### src/rtl/mul_sched_pkg.sv
// Shared types and defaults for the mul_sched round-robin multiplier scheduler.
package mul_sched_pkg;

  localparam int W_DEF    = 16;
  localparam int NREQ_DEF = 4;

  typedef enum logic [2:0] {
    IDLE  = 3'd0,
    LOADA = 3'd1,
    LOADB = 3'd2,
    RUN   = 3'd3,
    RESP  = 3'd4
  } state_e;

  // Requester ID width; at least one bit even for small NREQ.
  function automatic int idWidth(input int n);
    return (n <= 2) ? 1 : $clog2(n);
  endfunction

endpackage

### src/rtl/mul_sched_if.sv
// Requester, response and datapath-control bundle for mul_sched.
interface mul_sched_if #(
  parameter int NREQ = mul_sched_pkg::NREQ_DEF,
  parameter int W    = mul_sched_pkg::W_DEF
);
  localparam int IDW = mul_sched_pkg::idWidth(NREQ);

  logic [NREQ-1:0]   req;
  logic [NREQ*W-1:0] a_in;
  logic [NREQ*W-1:0] b_in;
  logic [NREQ-1:0]   gnt;
  logic              busy;
  logic              resp_valid;
  logic [IDW-1:0]    resp_id;
  logic [W-1:0]      resp_product;
  logic              lda;
  logic              ldb;
  logic              ldp;
  logic              clrp;
  logic              decb;
  logic [W-1:0]      data_in;
  logic              eqz;
  logic [W-1:0]      product;

  modport slave (
    input  req, a_in, b_in, eqz, product,
    output gnt, busy, resp_valid, resp_id, resp_product,
           lda, ldb, ldp, clrp, decb, data_in
  );

  modport master (
    output req, a_in, b_in, eqz, product,
    input  gnt, busy, resp_valid, resp_id, resp_product,
           lda, ldb, ldp, clrp, decb, data_in
  );

endinterface

### src/rtl/mul_sched_rr_arbiter.sv
// Round-robin picker: first requester at or after the pointer, wrapping.
module rr_arbiter #(
  parameter int NREQ = 4,
  parameter int IDW  = 2
) (
  input  logic [NREQ-1:0] req_i,
  input  logic [IDW-1:0]  ptr_i,
  input  logic            en_i,
  output logic [NREQ-1:0] gnt_o,
  output logic [IDW-1:0]  idx_o,
  output logic            any_o
);

  always_comb begin
    int k;
    k     = 0;
    gnt_o = '0;
    idx_o = '0;
    any_o = 1'b0;
    if (en_i) begin
      for (int off = 0; off < NREQ; off++) begin
        k = (int'(ptr_i) + off) % NREQ;
        if (!any_o && req_i[k]) begin
          any_o    = 1'b1;
          gnt_o[k] = 1'b1;
          idx_o    = IDW'(k);
        end
      end
    end
  end

endmodule

### src/rtl/mul_sched.sv
// Round-robin scheduler/sequencer sharing one repeated-addition multiplier.
// Optional MUL_SCHED_OPSWAP_EN puts the smaller operand in the B counter.
module mul_sched
  import mul_sched_pkg::*;
#(
  parameter int NREQ = NREQ_DEF,
  parameter int W    = W_DEF
) (
  input logic       clk,
  input logic       rst,
  mul_sched_if.slave bus
);

  localparam int IDW = idWidth(NREQ);

  state_e          state_q;
  logic [IDW-1:0]  ptr_q, ptr_d;
  logic [IDW-1:0]  id_q;
  logic [W-1:0]    b_q;
  logic [W-1:0]    prod_q;
  logic [W-1:0]    dataIn_q;
  logic [IDW-1:0]  respId_q;
  logic            lda_q, ldb_q, clrp_q, respValid_q;

  logic [NREQ-1:0] winGnt;
  logic [IDW-1:0]  winIdx;
  logic            winAny;
  logic [W-1:0]    selA, selB, capA_d, capB_d;

  // Arbitration is only live in IDLE and is suppressed while reset is held.
  rr_arbiter #(.NREQ(NREQ), .IDW(IDW)) u_arb (
    .req_i (bus.req),
    .ptr_i (ptr_q),
    .en_i  ((state_q == IDLE) && !rst),
    .gnt_o (winGnt),
    .idx_o (winIdx),
    .any_o (winAny)
  );

  assign selA  = bus.a_in[int'(winIdx)*W +: W];
  assign selB  = bus.b_in[int'(winIdx)*W +: W];
  assign ptr_d = (int'(winIdx) == NREQ-1) ? '0 : winIdx + IDW'(1);

`ifdef MUL_SCHED_OPSWAP_EN
  // Smaller operand drives the counter, shortening RUN without changing the product.
  assign capA_d = (selA >= selB) ? selA : selB;
  assign capB_d = (selA >= selB) ? selB : selA;
`else
  assign capA_d = selA;
  assign capB_d = selB;
`endif

  // Outputs for each state are registered on the transition into that state.
  always_ff @(posedge clk or posedge rst) begin
    if (rst) begin
      state_q     <= IDLE;
      ptr_q       <= '0;
      id_q        <= '0;
      b_q         <= '0;
      prod_q      <= '0;
      dataIn_q    <= '0;
      respId_q    <= '0;
      lda_q       <= 1'b0;
      ldb_q       <= 1'b0;
      clrp_q      <= 1'b0;
      respValid_q <= 1'b0;
    end else begin
      lda_q       <= 1'b0;
      ldb_q       <= 1'b0;
      clrp_q      <= 1'b0;
      respValid_q <= 1'b0;
      dataIn_q    <= '0;
      respId_q    <= '0;
      case (state_q)
        IDLE: begin
          if (winAny) begin
            b_q      <= capB_d;
            id_q     <= winIdx;
            ptr_q    <= ptr_d;
            lda_q    <= 1'b1;
            dataIn_q <= capA_d;
            state_q  <= LOADA;
          end
        end
        LOADA: begin
          ldb_q    <= 1'b1;
          clrp_q   <= 1'b1;
          dataIn_q <= b_q;
          state_q  <= LOADB;
        end
        LOADB: state_q <= RUN;
        RUN: begin
          if (bus.eqz) begin
            prod_q      <= bus.product;
            respValid_q <= 1'b1;
            respId_q    <= id_q;
            state_q     <= RESP;
          end
        end
        RESP:    state_q <= IDLE;
        default: state_q <= IDLE;
      endcase
    end
  end

  assign bus.gnt          = winGnt;
  assign bus.busy         = (state_q != IDLE) || winAny;
  assign bus.resp_valid   = respValid_q;
  assign bus.resp_id      = respId_q;
  assign bus.resp_product = prod_q;
  assign bus.lda          = lda_q;
  assign bus.ldb          = ldb_q;
  assign bus.clrp         = clrp_q;
  assign bus.data_in      = dataIn_q;
  assign bus.ldp          = (state_q == RUN) && !bus.eqz;
  assign bus.decb         = (state_q == RUN) && !bus.eqz;

endmodule

### src/flat_wrapper.sv
// flat-port wrapper written by rule: the top's interface ports become plain ports
module mul_sched_flat import mul_sched_pkg::*;
#(
  parameter int NREQ = NREQ_DEF,
  parameter int W    = W_DEF
)
  (clk, rst, bus_req, bus_a_in, bus_b_in, bus_eqz, bus_product, bus_gnt, bus_busy, bus_resp_valid, bus_resp_id, bus_resp_product, bus_lda, bus_ldb, bus_ldp, bus_clrp, bus_decb, bus_data_in);
  mul_sched_if #(.NREQ(NREQ), .W(W)) bus_i ();
  input logic clk;
  input logic rst;
  input wire logic [$bits(bus_i.req)-1:0] bus_req;
  input wire logic [$bits(bus_i.a_in)-1:0] bus_a_in;
  input wire logic [$bits(bus_i.b_in)-1:0] bus_b_in;
  input wire logic [$bits(bus_i.eqz)-1:0] bus_eqz;
  input wire logic [$bits(bus_i.product)-1:0] bus_product;
  output wire logic [$bits(bus_i.gnt)-1:0] bus_gnt;
  output wire logic [$bits(bus_i.busy)-1:0] bus_busy;
  output wire logic [$bits(bus_i.resp_valid)-1:0] bus_resp_valid;
  output wire logic [$bits(bus_i.resp_id)-1:0] bus_resp_id;
  output wire logic [$bits(bus_i.resp_product)-1:0] bus_resp_product;
  output wire logic [$bits(bus_i.lda)-1:0] bus_lda;
  output wire logic [$bits(bus_i.ldb)-1:0] bus_ldb;
  output wire logic [$bits(bus_i.ldp)-1:0] bus_ldp;
  output wire logic [$bits(bus_i.clrp)-1:0] bus_clrp;
  output wire logic [$bits(bus_i.decb)-1:0] bus_decb;
  output wire logic [$bits(bus_i.data_in)-1:0] bus_data_in;
  assign bus_i.req = bus_req;
  assign bus_i.a_in = bus_a_in;
  assign bus_i.b_in = bus_b_in;
  assign bus_i.eqz = bus_eqz;
  assign bus_i.product = bus_product;
  assign bus_gnt = bus_i.gnt;
  assign bus_busy = bus_i.busy;
  assign bus_resp_valid = bus_i.resp_valid;
  assign bus_resp_id = bus_i.resp_id;
  assign bus_resp_product = bus_i.resp_product;
  assign bus_lda = bus_i.lda;
  assign bus_ldb = bus_i.ldb;
  assign bus_ldp = bus_i.ldp;
  assign bus_clrp = bus_i.clrp;
  assign bus_decb = bus_i.decb;
  assign bus_data_in = bus_i.data_in;
  mul_sched #(.NREQ(NREQ), .W(W)) u_core (.clk(clk), .rst(rst), .bus(bus_i));
endmodule
### config.mk
export PLATFORM = ihp-sg13g2
export DESIGN_NAME = mul_sched_flat
export DESIGN_NICKNAME = d
export VERILOG_FILES = /design/src/rtl/mul_sched_pkg.sv /design/src/rtl/mul_sched_if.sv /design/src/rtl/mul_sched_rr_arbiter.sv /design/src/rtl/mul_sched.sv /design/src/flat_wrapper.sv
export SDC_FILE = /design/constraint.sdc
export NUM_CORES = 1
export LEC_CHECK = 0
export BUFFER_PORTS_ARGS = -buffer_cell sg13g2_buf_4
export CORE_ASPECT_RATIO = 1.25
export CORE_MARGIN = 22
export CORE_UTILIZATION = 25
export DETAILED_ROUTE_END_ITERATION = 12
export MAX_ROUTING_LAYER = Metal4
export PLACE_DENSITY = 0.58
export REMOVE_ABC_BUFFERS = 1
export SLEW_MARGIN = 40
export SYNTH_ARGS = -nofsm -noshare
export SYNTH_HDL_FRONTEND = slang
export SYNTH_SLANG_ARGS = --single-unit
### constraint.sdc
create_clock -name clk -period 1.5 [get_ports clk]
set_clock_uncertainty 0.15 [all_clocks]
set_input_delay 0.15 -clock clk [delete_from_list [all_inputs] [get_ports clk]]
set_output_delay 0.15 -clock clk [all_outputs]
set_load 0.05 [all_outputs]
Word-level counts from Yosys, hierarchy flattened

Index checks and enable logic that the tools add are counted.

Register bits after elaboration: 60
Bits in latches: 0
RAM bits: 0
Bits in read-only memories: 0
Input port bits: 151
Output and inout port bits: 45
Word-level logic and storage cells: 112
Memories: 0

$add $sub $neg: 4
Multipliers: 0
Div/mod/pow operators: 0
Magnitude comparators: 8
Equality and inequality tests: 6
Shifts and indexed selects: 2
Multiplexer cells: 53
Bitwise logic cells: 6
Reductions and logical operators: 23

Operators by type and width:

| operator                                                                     | count |
|---|---|
| 64-bit by 7-bit variable part select with 16-bit output                      | 2 |
| 4-bit two-way mux                                                            | 8 |
| 16-bit one-hot mux with 2 select lines                                       | 1 |
| 1-bit two-way mux                                                            | 24 |
| 16-bit two-way mux                                                           | 1 |
| 2-bit two-way mux                                                            | 8 |
| 3-bit by 4-bit less-than comparator with 1-bit output, second input constant | 3 |
| 4-bit OR                                                                     | 3 |
| 3-bit one-hot mux with 4 select lines                                        | 1 |
| 3-bit by 1-bit >= comparator with 1-bit output, second input constant        | 3 |
| 1-bit logical AND                                                            | 9 |
| 1-bit binary-select mux with 2-bit select                                    | 4 |
| 1-bit demux with 2-bit select                                                | 4 |
| 3-bit by 2-bit == test with 1-bit output, second input constant              | 2 |
| 3-bit two-way mux                                                            | 2 |
| 2-bit AND reduction                                                          | 3 |
| 2-bit OR reduction                                                           | 3 |
| 1-bit zero test                                                              | 5 |
| 2-bit by 1-bit adder with 2-bit output, second input constant                | 2 |
| 2-bit adder, second input constant                                           | 2 |
| 1-bit bitwise AND, first input constant                                      | 3 |
| 3-bit by 1-bit == test with 1-bit output, second input constant              | 1 |
| 3-bit zero test                                                              | 1 |
| 2-bit by 3-bit less-than comparator with 1-bit output, second input constant | 1 |
| 6 further kinds                                                              | 6 |

Depth between registers and ports, before layout

Gate-level depths: netlist of the first run.

Depth in word-level cells: 20
Depth in mapped cells: 9
Gate-level depth less buffers: 5

By module

A second synthesis of the first run with hierarchy kept.

Cells, all modules: 259
Area, all modules: 5940.3 µm²

Modules (own cells, without submodules):

| module     | instances | cells an instance | area an instance (µm²) | seq. area each (µm²) |
|---|---|---|---|---|
| mul_sched  | 1         | 218               | 5570.2                 | 2939.3 |
| rr_arbiter | 1         | 41                | 370.1                  | 0.0 |

Least setup slack after synthesis of the first run

No wires, ideal clock.

Path type: register to output
From: register u_core.ptr_q[1]
To: output port bus_gnt[2]
Data arrival time: 1.418 ns
Required time: 1.200 ns
Path slack: -0.218 ns
Cell stages (with the launch flop): 8
Buffers on the path: 3
Path through: dfrbpq_1 > buf_4 > nand2b_1 > a21oi_1 > o21ai_1 > buf_1 > buf_1 > nor4_1

Word-level cells in the longest chain between the ends: 16
Elaborated cells between the ends (all ways): 63
Those cells by class: 3 x add/sub; 8 x order compare; 33 x mux; 6 x bitwise; 13 x reduce/logical

Ends and longest elaborated chain:

| what                                                                                                       | RTL line                                               | source |
|---|---|---|
| start: declaration                                                                                         | mul_sched.sv:17                                        | `logic [IDW-1:0] ptr_q, ptr_d;` |
| start signal: assignment                                                                                   | mul_sched.sv:79                                        | `ptr_q <= ptr_d;` |
| 2-bit by 1-bit adder with 2-bit output / 1-bit binary-select mux with 2-bit select (equally long branches) | mul_sched_rr_arbiter.sv:22, mul_sched_rr_arbiter.sv:23 |  |
| 2-bit OR reduction (no line) / 1-bit two-way mux (equally long branches)                                   | n/a                                                    |  |
| 1-bit bitwise AND (no line) / 1-bit two-way mux (equally long branches)                                    | n/a                                                    |  |
| 3-bit by 4-bit less-than comparator with 1-bit output (implied by the code) (tied with other cells)        | mul_sched_rr_arbiter.sv:25                             | `gnt_o[k] = 1'b1;` |
| 1-bit logical AND (implied by the code) / 1-bit zero test (equally long branches)                          | mul_sched_rr_arbiter.sv:25, mul_sched_rr_arbiter.sv:23 |  |
| 1-bit two-way mux (implied by the code) / 1-bit logical AND (equally long branches)                        | mul_sched_rr_arbiter.sv:25, mul_sched_rr_arbiter.sv:23 |  |
| 1-bit demux with 2-bit select / 1-bit two-way mux (equally long branches)                                  | mul_sched_rr_arbiter.sv:25, mul_sched_rr_arbiter.sv:23 |  |
| 4-bit OR (no line) / 1-bit two-way mux (equally long branches)                                             | n/a                                                    |  |
| 4-bit two-way mux / 1-bit zero test (equally long branches)                                                | mul_sched_rr_arbiter.sv:23                             | `if (!any_o && req_i[k]) begin` |
| 4-bit two-way mux / 1-bit logical AND (equally long branches)                                              | mul_sched_rr_arbiter.sv:20, mul_sched_rr_arbiter.sv:23 |  |
| 4-bit OR (no line) / 1-bit two-way mux (equally long branches)                                             | n/a                                                    |  |
| 4-bit two-way mux / 1-bit two-way mux (equally long branches)                                              | mul_sched_rr_arbiter.sv:23, mul_sched_rr_arbiter.sv:20 |  |
| 4-bit two-way mux / 1-bit zero test (equally long branches)                                                | mul_sched_rr_arbiter.sv:20, mul_sched_rr_arbiter.sv:23 |  |
| 4-bit OR (no line) / 1-bit logical AND (equally long branches)                                             | n/a                                                    |  |
| 4-bit two-way mux *                                                                                        | mul_sched_rr_arbiter.sv:23                             |  |
| 4-bit two-way mux *                                                                                        | mul_sched_rr_arbiter.sv:20                             | `if (en_i) begin` |
| end: declaration                                                                                           | flat_wrapper.sv:16                                     | `output wire logic [$bits(bus_i.gnt)-1:0] bus_gnt;` |

Mark *: on every way between the ends. The rest lies on a longest branch, timed or not. The select of a mux whose other input is x is not followed.

Final worst setup path of the first run

Same ends and word-level chain as after synthesis.

==> flow_summary_export.csv, run 1 <==
group,metric,value,unit
clock_network,clock_path_buffers,2,
route,drt_iter0_drc,250,
clock_network,htree_levels,4,
clock_network,cts_root_buf,"buf_8",
route,wire_per_inst,31.0,um
outcome,violations,"fanout limit, setup timing",
global_routing,grtUsageTotal,10.8,%
floorplanning,num_rows,47,
critical_path,r2r_slack,0,ns
global_routing,grt_pass1_wl,36200,um
critical_path,crit_path_end,"bus_gnt[2]",
floorplanning,die-area,0.0422,mm^2
logic_synthesis,synth-simple-area-share,22.7,%
critical_path,reg2reg_to,"u_core.id_q[0]$_DFFE_PP0P_",
logic_synthesis,synth_compound_area_share,17.7,%
clock_network,clkTransAtPathRegs,0.03,ns
critical_path,start_kind,"flip-flop",
route,drc_errors,0,
route,via_per_inst,5.77,
logic_synthesis,synth.area.top_cells,"dfrbpq_1 45%, o21ai_1 9.9%, nor4_1 8.4%",
floorplanning,ios,196,
layout,final_core_util,49.2,%
critical_path,r2r_cells,14,
sta,fmax,657,MHz
worst_hold_path,hp-class,"in -> reg",
route,first_pass_iters,5,
run,max_cap_viol_count,0,
power,p_leak,945,nW
logic_synthesis,synth_warnings,1,
clock_network,clk_latency,0.30,ns
route,num_vias,4631,
floorplanning,die_w,188,um
sta,hold_violations,0,
sta,worst_pin_slew,0.318,ns
global_routing,grt_max_degree,17,
sta,setup_slack,-0.0219,ns
sta,setup-violations-final,1,
layout,nets,951,
place,placed_cells,663,
logic_synthesis,netlist.area_leader.share,45.2,%
logic_synthesis,synth_xor_area_share,0,%
clock_network,cts_sinks,60,
layout,diodes,0,
global_routing,grt_pass1_vias,4837,
clock_network,cts_buffers,17,
sta,layout_min_cycle_time,1.52,ns
global_routing,grt-ovfl-total,0,
sta,rsz0062_at_grt,"true",
critical_path,worstSetupEndpointType,"primary output",
place,placement.io_buffers,195,
sta,slew_viol_final,0,
logic_synthesis,yosysTopAreaCell,"dfrbpq_1",
logic_synthesis,synth_comb_area_leader,"simple AND/OR/NAND/NOR gates",
sta,fin_crit_sh,101,%
layout,final_cells,802,
logic_synthesis,yosysSeqAreaShare,45.2,%
logic_synthesis,avgSynthCellArea,15.2,um^2
outcome,outcome,"complete, but fails checks",
critical_path,startpoint,"u_core.ptr_q[1]$_DFFE_PP0P_",
critical_path,r2r_start,"u_core.ptr_q[1]$_DFFE_PP0P_",
logic_synthesis,synthFlopType,"dfrbpq_1",
sta,drv_fanout,1,
clock_network,cts_tree,"done",
floorplanning,nWellTaps,0,
layout,drive_gt1_share,37.5,%
logic_synthesis,synth.area.mux_share,4.47,%
critical_path,required,1.20,ns
sta,worst_hold_slack,0.00252,ns
logic_synthesis,synth_cells,428,
route,ant_nets,0,
power,peakVddDrop,9.14,mV
place,post-place-ws,-0.0946,ns
critical_path,cp_data_arrival_time,1.22,ns
logic_synthesis,synth_area,0.00650,mm^2
route,wl,24900,um
power,power_density,768,mW/mm^2
critical_path,critical_path_class,"reg -> out",
logic_synthesis,ys_types,27,
global_routing,antenna_found_initial,0,
logic_synthesis,synth-seq-cells,60,
floorplanning,start_util,25.4,%
floorplanning,core,0.0256,mm^2
floorplanning,fp.dieH,224,um
sta,slew_headroom,87.3,%
place,gp_congestion,0.742,
critical_path,critical_path_peak_fanout,5,
place,hpwl,19300,um
layout,area_growth,93.7,%
[registers in the layout, summed over array words and instances, names as in the netlist]
name and cells:
u_core.b_q 16, u_core.bus.resp_product 16, u_core.id_q 2, u_core.bus.ldb 1
u_core.bus.data_in 16, u_core.state_q 3, u_core.bus.resp_id 2, u_core.bus.lda 1
u_core.bus.resp_valid 1, u_core.ptr_q 2
[cell usage in the layout (no fill, tap or decap), types with 18 or more instances in the layout]
master / count
buf_8: 19
buf_2: 26
inv_1: 44
a221oi_1: 18
and2_1: 20
nand2_1: 20
buf_1: 65
dlygate4sd3_1: 86
nor2_1: 20
nor4_2: 22
dfrbpq_1: 57
buf_4: 201
a21oi_1: 20
nor4_1: 29
o21ai_1: 71
[stage by stage]
stage | setup TNS, ns | area (um^2) | power [W]
after CTS | -0.139 | 12000 | 0.00952
after detailed placement | -1.30 | 9660 | 0.00694
after global placement | -0.383 | 9660 | 0.00689
final | -0.0219 | 12600 | 0.00967
after global routing | -1.17 | 12600 | 0.0101
after floorplan | -28.12 | 6090 | 0.00528
[synth_stat cells (all sizes together), types with 4 or more instances]
cell    count
nand2      22
nand2b      4
nand3b     17
a21oi      22
nor2       23
nor4       51
dfrbpq     60
and2       20
buf        43
mux2       16
inv        42
nor3        6
o21ai      71
a221oi     18
or2         4
[power by group]
part,internal [W],switching (W)
logic,0.00176,0.00228
clock network,0.00160,0.000605
registers,0.00319,0.000240
[area by class of cell]
cell class / instances / area, um^2
fill: 1449 / 13000
timing repair buffer: 396 / 5450
multi-input combinational: 283 / 3190
sequential: 60 / 2940
clock buffer: 17 / 749
inverter: 42 / 232
clock inverter: 4 / 21.8
[worst max-delay path: stages, from the launching register on]
cell and delay (ns):
dfrbpq_2 0.20, buf_8 0.08, nand2b_1 0.09, a21oi_2 0.08, o21ai_1 0.10, buf_2 0.11
nor4_2 0.14, buf_8 0.13
[per-layer routing]
metal | global-route usage (%) | vias to the layer above | wire length (um)
Metal1 | - | 2311 | -
Metal2 | 20.5 | 2145 | 13500
Metal3 | 11.3 | 175 | 10100
Metal4 | 0.348 | 0 | 1280
Metal5 | - | - | 0
[cell families after synthesis]
| logic type | Yosys count |
|---|---|
| compound gates | 115 |
| buf+inv | 85 |
| flops | 60 |
| mux | 16 |
| simple gates | 152 |
[timing repair]
| item | 4_1_cts | 5_1_grt |
|---|---|---|
| setup buffers | 28 | 10 |
| endpoints found under the setup margin | 27 | 35 |
| pin swaps | 9 | 16 |
| hold buffers | 77 | 9 |
| endpoints found under the hold margin | 51 | 6 |
| gates resized for setup | 33 | 54 |
[how the worst min path moves through the flow]
| stage | from | endpoint | slack [ns] | cells after the start |
|---|---|---|---|---|
| after floorplan | u_core.id_q[0]$_DFFE_PP0P_ | u_core.bus.resp_id[0]$_DFF_PP0_ | 0.10 | 1 |
| after global placement | u_core.id_q[1]$_DFFE_PP0P_ | u_core.bus.resp_id[1]$_DFF_PP0_ | 0.11 | 1 |
| after detailed placement | u_core.id_q[1]$_DFFE_PP0P_ | u_core.bus.resp_id[1]$_DFF_PP0_ | 0.11 | 1 |
| after CTS | bus_a_in[32] | u_core.bus.data_in[0]$_DFF_PP0_ | 0.0002 | 3 |
| after global routing | bus_b_in[29] | u_core.b_q[13]$_DFFE_PP0P_ | 0.002 | 3 |
| final | bus_b_in[29] | u_core.b_q[13]$_DFFE_PP0P_ | 0.003 | 3 |
No activity file was read; power rests on OpenSTA's default activity.
==> inputs of run 2 (changes only) <==
--- a/config.mk
+++ b/config.mk
@@ -7,13 +7,13 @@
 export LEC_CHECK = 0
 export BUFFER_PORTS_ARGS = -buffer_cell sg13g2_buf_4
 export CORE_ASPECT_RATIO = 1.25
-export CORE_MARGIN = 22
 export CORE_UTILIZATION = 25
 export DETAILED_ROUTE_END_ITERATION = 12
 export MAX_ROUTING_LAYER = Metal4
-export PLACE_DENSITY = 0.58
+export PLACE_DENSITY = 0.57
 export REMOVE_ABC_BUFFERS = 1
 export SLEW_MARGIN = 40
 export SYNTH_ARGS = -nofsm -noshare
 export SYNTH_HDL_FRONTEND = slang
+export SYNTH_HIERARCHICAL = 1
 export SYNTH_SLANG_ARGS = --single-unit
==> constraint.sdc (replaced) <==
create_clock -name clk -period 1.8 [get_ports clk]
set_clock_uncertainty 0.15 [all_clocks]
set_input_delay 0.18 -clock clk [delete_from_list [all_inputs] [get_ports clk]]
set_output_delay 0.18 -clock clk [all_outputs]
set_load 0.05 [all_outputs]
==> run 2 against run 1 <==
- the run ends with fanout limit unresolved
- via count fell by 38%
- register-to-register slack improved by 0.13 ns
- count of clock-buffer cells in the layout unchanged
- final area decreased by 20%
- sequential share of layout area increased by 5.7 points
- critical path depth rose by 2
- setup slack better by 0.15 ns
- synthesized cell count down 39%
- final cell count down 36%
- critical path type is now reg -> reg
==> flow_summary_export.csv, run 2 <==
group,metric,value,unit
layout,area_growth,70.4,%
critical_path,critical_path_peak_fanout,8,
floorplanning,num_rows,45,
critical_path,critical_path_class,"reg -> reg",
sta,hold_violations,0,
logic_synthesis,synth.area.mux_share,31.8,%
clock_network,cts_buffers,17,
route,via_per_inst,5.56,
layout,diodes,0,
route,wl,17200,um
clock_network,htree_levels,4,
sta,worst_hold_slack,0.0883,ns
logic_synthesis,synth.area.top_cells,"dfrbpq_1 49%, mux4_1 21%, mux2_1 11%",
worst_hold_path,hp-class,"in -> reg",
logic_synthesis,synth.top_cells.by_count,"60 x dfrbpq_1, 37 x mux2_1, 32 x mux4_1",
logic_synthesis,synth-seq-cells,60,
sta,slew_viol_final,0,
layout,final_cells,514,
power,finalPower,0.00710,W
floorplanning,fp.dieH,207,um
place,post-place-ws,0.0838,ns
logic_synthesis,ys_types,23,
critical_path,reg2reg_to,"u_core/b_q[4]$_DFFE_PP0P_",
logic_synthesis,yosysTopAreaCell,"dfrbpq_1",
outcome,violations,"fanout limit",
run,max_cap_viol_count,0,
worst_hold_path,holdPathStages,4,
floorplanning,nWellTaps,0,
logic_synthesis,synthFlopType,"dfrbpq_1",
route,wire_per_inst,33.4,um
layout,stdcell_area,0.0101,mm^2
clock_network,clk_latency,0.29,ns
global_routing,grt_max_degree,17,
sta,fmax,599,MHz
route,ant_nets,0,
critical_path,r2r_slack,0.13,ns
place,placement.io_buffers,195,
logic_synthesis,synthMostInstantiatedCell,"dfrbpq_1",
logic_synthesis,avgSynthCellArea,22.9,um^2
logic_synthesis,synth_warnings,5,
critical_path,start_kind,"flip-flop",
layout,drive_gt1_share,45.3,%
global_routing,antenna_found_initial,0,
logic_synthesis,synth_cells,259,
logic_synthesis,synth_compound_area_share,6.08,%
route,drt_iter0_drc,140,
clock_network,cts_tree,"done",
worst_hold_path,hold_start,"bus_a_in[6]",
layout,nets,663,
power,peakVddDrop,3.22,mV
clock_network,cts_sinks,60,
floorplanning,die_w,173,um
floorplanning,ios,196,
global_routing,grt_pass1_wl,25600,um
logic_synthesis,yosysSeqAreaShare,49.5,%
global_routing,grt-ovfl-total,0,
power,power_density,701,mW/mm^2
route,first_pass_iters,4,
floorplanning,start_util,25.4,%
sta,drv_fanout,1,
clock_network,postCtsSetupBuffers,0,
logic_synthesis,synth-simple-area-share,6.54,%
logic_synthesis,synth_comb_area_leader,"multiplexers",
place,placed_cells,476,
outcome,outcome,"complete, but fails checks",
sta,slew_headroom,81.2,%
power,p_leak,939,nW
critical_path,r2r_start,"u_core/ptr_q[1]$_DFFE_PP0P_",
logic_synthesis,synth_area,0.00594,mm^2
global_routing,grt_pass1_vias,3363,
sta,setup-violations-final,0,
global_routing,grtUsageTotal,9.29,%
logic_synthesis,netlist.area_leader.share,49.5,%
clock_network,clkTransAtPathRegs,0.03,ns
sta,fin_crit_sh,92.7,%
route,drc_errors,0,
critical_path,worstSetupEndpointType,"flip-flop",
place,gp_congestion,0.789,
critical_path,r2r_cells,9,
layout,most-common-layout-cells,"197 x buf_4, 60 x dfrbpq_1, 37 x mux2_1",
sta,setup_slack,0.132,ns
critical_path,cp_data_arrival_time,1.69,ns
place,hpwl,14500,um
place,placed_cell_area,0.00906,mm^2
floorplanning,die-area,0.0358,mm^2
logic_synthesis,synth_xor_area_share,0.244,%
sta,layout_min_cycle_time,1.67,ns
floorplanning,core,0.0234,mm^2
layout,layout_commonest_cell,"buf_4",
sta,worst_pin_slew,0.472,ns
sta,rsz0062_at_grt,"false",
clock_network,cts_root_buf,"buf_8",
critical_path,required,1.82,ns
clock_network,clock_path_buffers,2,
route,num_vias,2858,
worst_hold_path,min_delay_worst_endpoint,"u_core/bus.data_in[6]$_DFF_PP0_",
## run 2: layout make-up
cell class | instances | area (um^2)
inverters | 26 | 142
fillers | 1348 | 13200
multi-input cells | 152 | 2670
repair buffers | 255 | 3610
flip-flops and latches | 60 | 2940
clock buffers | 17 | 749
clock inverters | 4 | 21.8
## run 2: what timing repair did
action,in CTS,in global routing
endpoints found under the hold margin,17,0
hold buffers,17,0
setup endpoints to repair,0,19
resized for setup,0,3
## run 2: metal layers
layer   vias to the layer above  wire length, um  GRT usage, %
Metal5                        -                0             -
Metal4                        0              173             0
Metal3                       29             8600          11.4
Metal2                     1288             8390          15.7
Metal1                     1541                -             -
## run 2: cell families after synthesis
logic type | after synthesis
AOI/OAI and AO/OA | 39
xor gates and xnor gates | 1
buffers and inverters | 47
DFF | 60
muxes | 69
and+or+nand+nor | 43
## run 2: worst max-delay path: stages (launching register included)
cell and delay, ns:
dfrbpq_1 0.26, buf_2 0.15, nand3_1 0.09, o21ai_1 0.06, a22oi_1 0.15, a21oi_2 0.11
buf_8 0.12, buf_4 0.12, mux4_1 0.23, mux2_1 0.11
## run 2: power breakdown
| group | total [W] | switching [W] | internal, W |
|---|---|---|---|
| sequential | 0.00276 | 0.000190 | 0.00257 |
| clock | 0.00183 | 0.000496 | 0.00133 |
| combinational | 0.00251 | 0.00127 | 0.00124 |
## run 2: worst max path at each step
stage	startpoint	end	cells past startpoint
global route	u_core/ptr_q[1]$_DFFE_PP0P_	u_core/b_q[8]$_DFFE_PP0P_	9
detailed placement	u_core/ptr_q[1]$_DFFE_PP0P_	u_core/b_q[10]$_DFFE_PP0P_	9
floorplan	rst	u_core/b_q[0]$_DFFE_PP0P_	6
global placement	u_core/ptr_q[1]$_DFFE_PP0P_	u_core/b_q[5]$_DFFE_PP0P_	7
CTS	u_core/state_q[1]$_DFFE_PP0P_	bus_busy	7
finish	u_core/ptr_q[1]$_DFFE_PP0P_	u_core/b_q[4]$_DFFE_PP0P_	9
## run 2: metrics by stage
stage	TNS [ns]	utilization, %
2_1_floorplan	-77.75	-
3_3_place_gp	0	38.8
3_5_place_dp	0	38.8
4_1_cts	0	43.3
5_1_grt	0	43.4
6_report	0	43.4
==> inputs of run 3 (changes only) <==
--- a/config.mk
+++ b/config.mk
@@ -8,9 +8,10 @@
 export BUFFER_PORTS_ARGS = -buffer_cell sg13g2_buf_4
 export CORE_ASPECT_RATIO = 1.25
 export CORE_UTILIZATION = 25
+export CTS_BUF_LIST = sg13g2_buf_2 sg13g2_buf_4 sg13g2_buf_8
 export DETAILED_ROUTE_END_ITERATION = 12
 export MAX_ROUTING_LAYER = Metal4
-export PLACE_DENSITY = 0.57
+export PLACE_DENSITY = 0.54
 export REMOVE_ABC_BUFFERS = 1
 export SLEW_MARGIN = 40
 export SYNTH_ARGS = -nofsm -noshare
==> run 3 against run 2 <==
- the flow still finishes with violations (fanout limit)
- sequential power hardly changed
- worst hold slack better by 0.034 ns
- count of clock-buffer cells in the layout did not move
- final area down 3.6%
- total power shrank 11%
- largest power group unchanged
- first-iteration DRC count is 7.1% lower
- non-clock buffer count shrank 1
==> flow_summary_export.csv, run 3 (synthesized netlist as in run 2, its figures left out) <==
group,metric,value,unit
clock_network,cts_tree,"done",
critical_path,cp_data_arrival_time,1.58,ns
place,gp_congestion,0.779,
floorplanning,nWellTaps,0,
global_routing,grt_pass1_vias,3338,
global_routing,grtUsageTotal,9.08,%
floorplanning,die_w,173,um
sta,worst_pin_slew,0.464,ns
power,p_leak,948,nW
route,num_vias,2781,
sta,slew_viol_final,0,
outcome,outcome,"complete, but fails checks",
sta,layout_min_cycle_time,1.65,ns
floorplanning,num_rows,45,
route,drt_iter0_drc,130,
critical_path,max_stage_delay,0.25,ns
route,first_pass_iters,4,
layout,nets,662,
layout,drive_gt1_share,44.6,%
sta,fmax,607,MHz
power,finalPower,0.00633,W
global_routing,metal2_usage,14.5,%
floorplanning,die-area,0.0358,mm^2
global_routing,grt_pass1_wl,25200,um
sta,setup-violations-final,0,
critical_path,start_kind,"flip-flop",
sta,drv_fanout,1,
floorplanning,core,0.0234,mm^2
outcome,violations,"fanout limit",
place,placed_cells,475,
global_routing,antenna_found_initial,0,
layout,area_growth,64.3,%
clock_network,htree_levels,4,
critical_path,critical_path_peak_fanout,8,
critical_path,critical_path_class,"reg -> reg",
clock_network,cts_buffers,17,
worst_hold_path,hp-class,"reg -> reg",
route,route.metal3.wl,8790,um
place,placement.io_buffers,195,
global_routing,gr-usage-metal4,0,%
route,wl_metal4,22,um
route,wire_per_inst,33.1,um
power,power_density,649,mW/mm^2
global_routing,grt_busiest_layer,"Metal2",
clock_network,postCtsSetupBuffers,0,
route,ant_nets,0,
clock_network,clkTransAtPathRegs,0.03,ns
clock_network,clock_path_buffers,2,
sta,hold_violations,0,
clock_network,cts_sinks,60,
clock_network,cts_root_buf,"buf_8",
clock_network,clk_latency,0.22,ns
sta,slew_headroom,81.5,%
route,via_per_inst,5.42,
critical_path,required,1.74,ns
sta,worst_hold_slack,0.122,ns
sta,fin_tns_setup,0,ns
critical_path,crit_top_cell,"buf_8",
critical_path,worstSetupEndpointType,"flip-flop",
route,wl,17000,um
global_routing,grtUsagemetal3,11.8,%
power,peakVddDrop,3.99,mV
floorplanning,ios,196,
global_routing,grt_max_degree,17,
floorplanning,fp.dieH,207,um
layout,final_core_util,41.8,%
route,drc_errors,0,
critical_path,cp_cell_sequence,"buf_8, buf_1, a21oi_1, o21ai_1, a21oi_2, buf_8, buf_8, mux4_1, nand3_1, o21ai_1",
layout,final_cells,513,
run,max_cap_viol_count,0,
layout,most-common-layout-cells,"195 x buf_4, 60 x dfrbpq_1, 37 x mux2_1",
place,hpwl,14400,um
critical_path,cp_slowest_cell,"dfrbpq_1",
floorplanning,start_util,25.4,%
global_routing,grt-ovfl-total,0,
layout,diodes,0,
sta,fin_crit_sh,91.5,%
route,wl_metal2,8170,um
layout,layout_commonest_cell,"buf_4",
## run 3: cell type report
class / instances / area, um^2
clock buffers: 17 / 401
clock inverters: 4 / 21.8
fillers: 1381 / 13600
inverters: 26 / 142
multi-input cells: 152 / 2670
flip-flops and latches: 60 / 2940
repair buffers: 254 / 3590
## run 3: metrics by stage
stage	setup WS, ns	cell area (um^2)
after detailed placement	0.0800	9030
after floorplan	-2.17	5740
final	0.153	9760
after CTS	0.0570	9700
after global routing	-0.00662	9760
after global placement	0.115	9030
## run 3: power breakdown
part	internal [W]	switching, W
combinational	0.00124	0.00126
sequential	0.00257	0.000185
clock	0.000691	0.000389
total	0.00450	0.00183
## run 3: path summary, 6_finish.rpt
path	from	end	slack (ns)	cells past startpoint
max	u_core/ptr_q[1]$_DFFE_PP0P_	u_core/bus.data_in[6]$_DFF_PP0_	0.15	10
min in group asynchronous	rst	u_core/bus.data_in[10]$_DFF_PP0_	0.28	3
max in group asynchronous	rst	u_core/b_q[0]$_DFFE_PP0P_	0.53	6
min reg2reg	u_core/id_q[0]$_DFFE_PP0P_	u_core/bus.resp_id[0]$_DFF_PP0_	0.12	1
max reg2reg	u_core/ptr_q[1]$_DFFE_PP0P_	u_core/bus.data_in[6]$_DFF_PP0_	0.15	10
min	u_core/id_q[0]$_DFFE_PP0P_	u_core/bus.resp_id[0]$_DFF_PP0_	0.12	1
## run 3: worst max-delay path, delay by kind of cell, from the launching register on
kind,cells,cell delay (ns)
DFF,1,0.25
muxes,1,0.21
and+or+nand+nor,1,0.11
buffers and inverters,4,0.44
AOI/OAI and AO/OA,4,0.35
## run 3: per-layer routing
| metal | up-vias | part of all wire (%) |
|---|---|---|
| Metal5 | - | 0 |
| Metal3 | 8 | 52 |
| Metal1 | 1539 | - |
| Metal4 | 0 | 0.13 |
| Metal2 | 1234 | 48 |
## run 3: timing repair
item / in CTS / in global routing
gates resized for setup: 0 / 4
setup endpoints to repair: 0 / 25
hold buffers: 15 / 2
hold endpoints to repair: 15 / 2
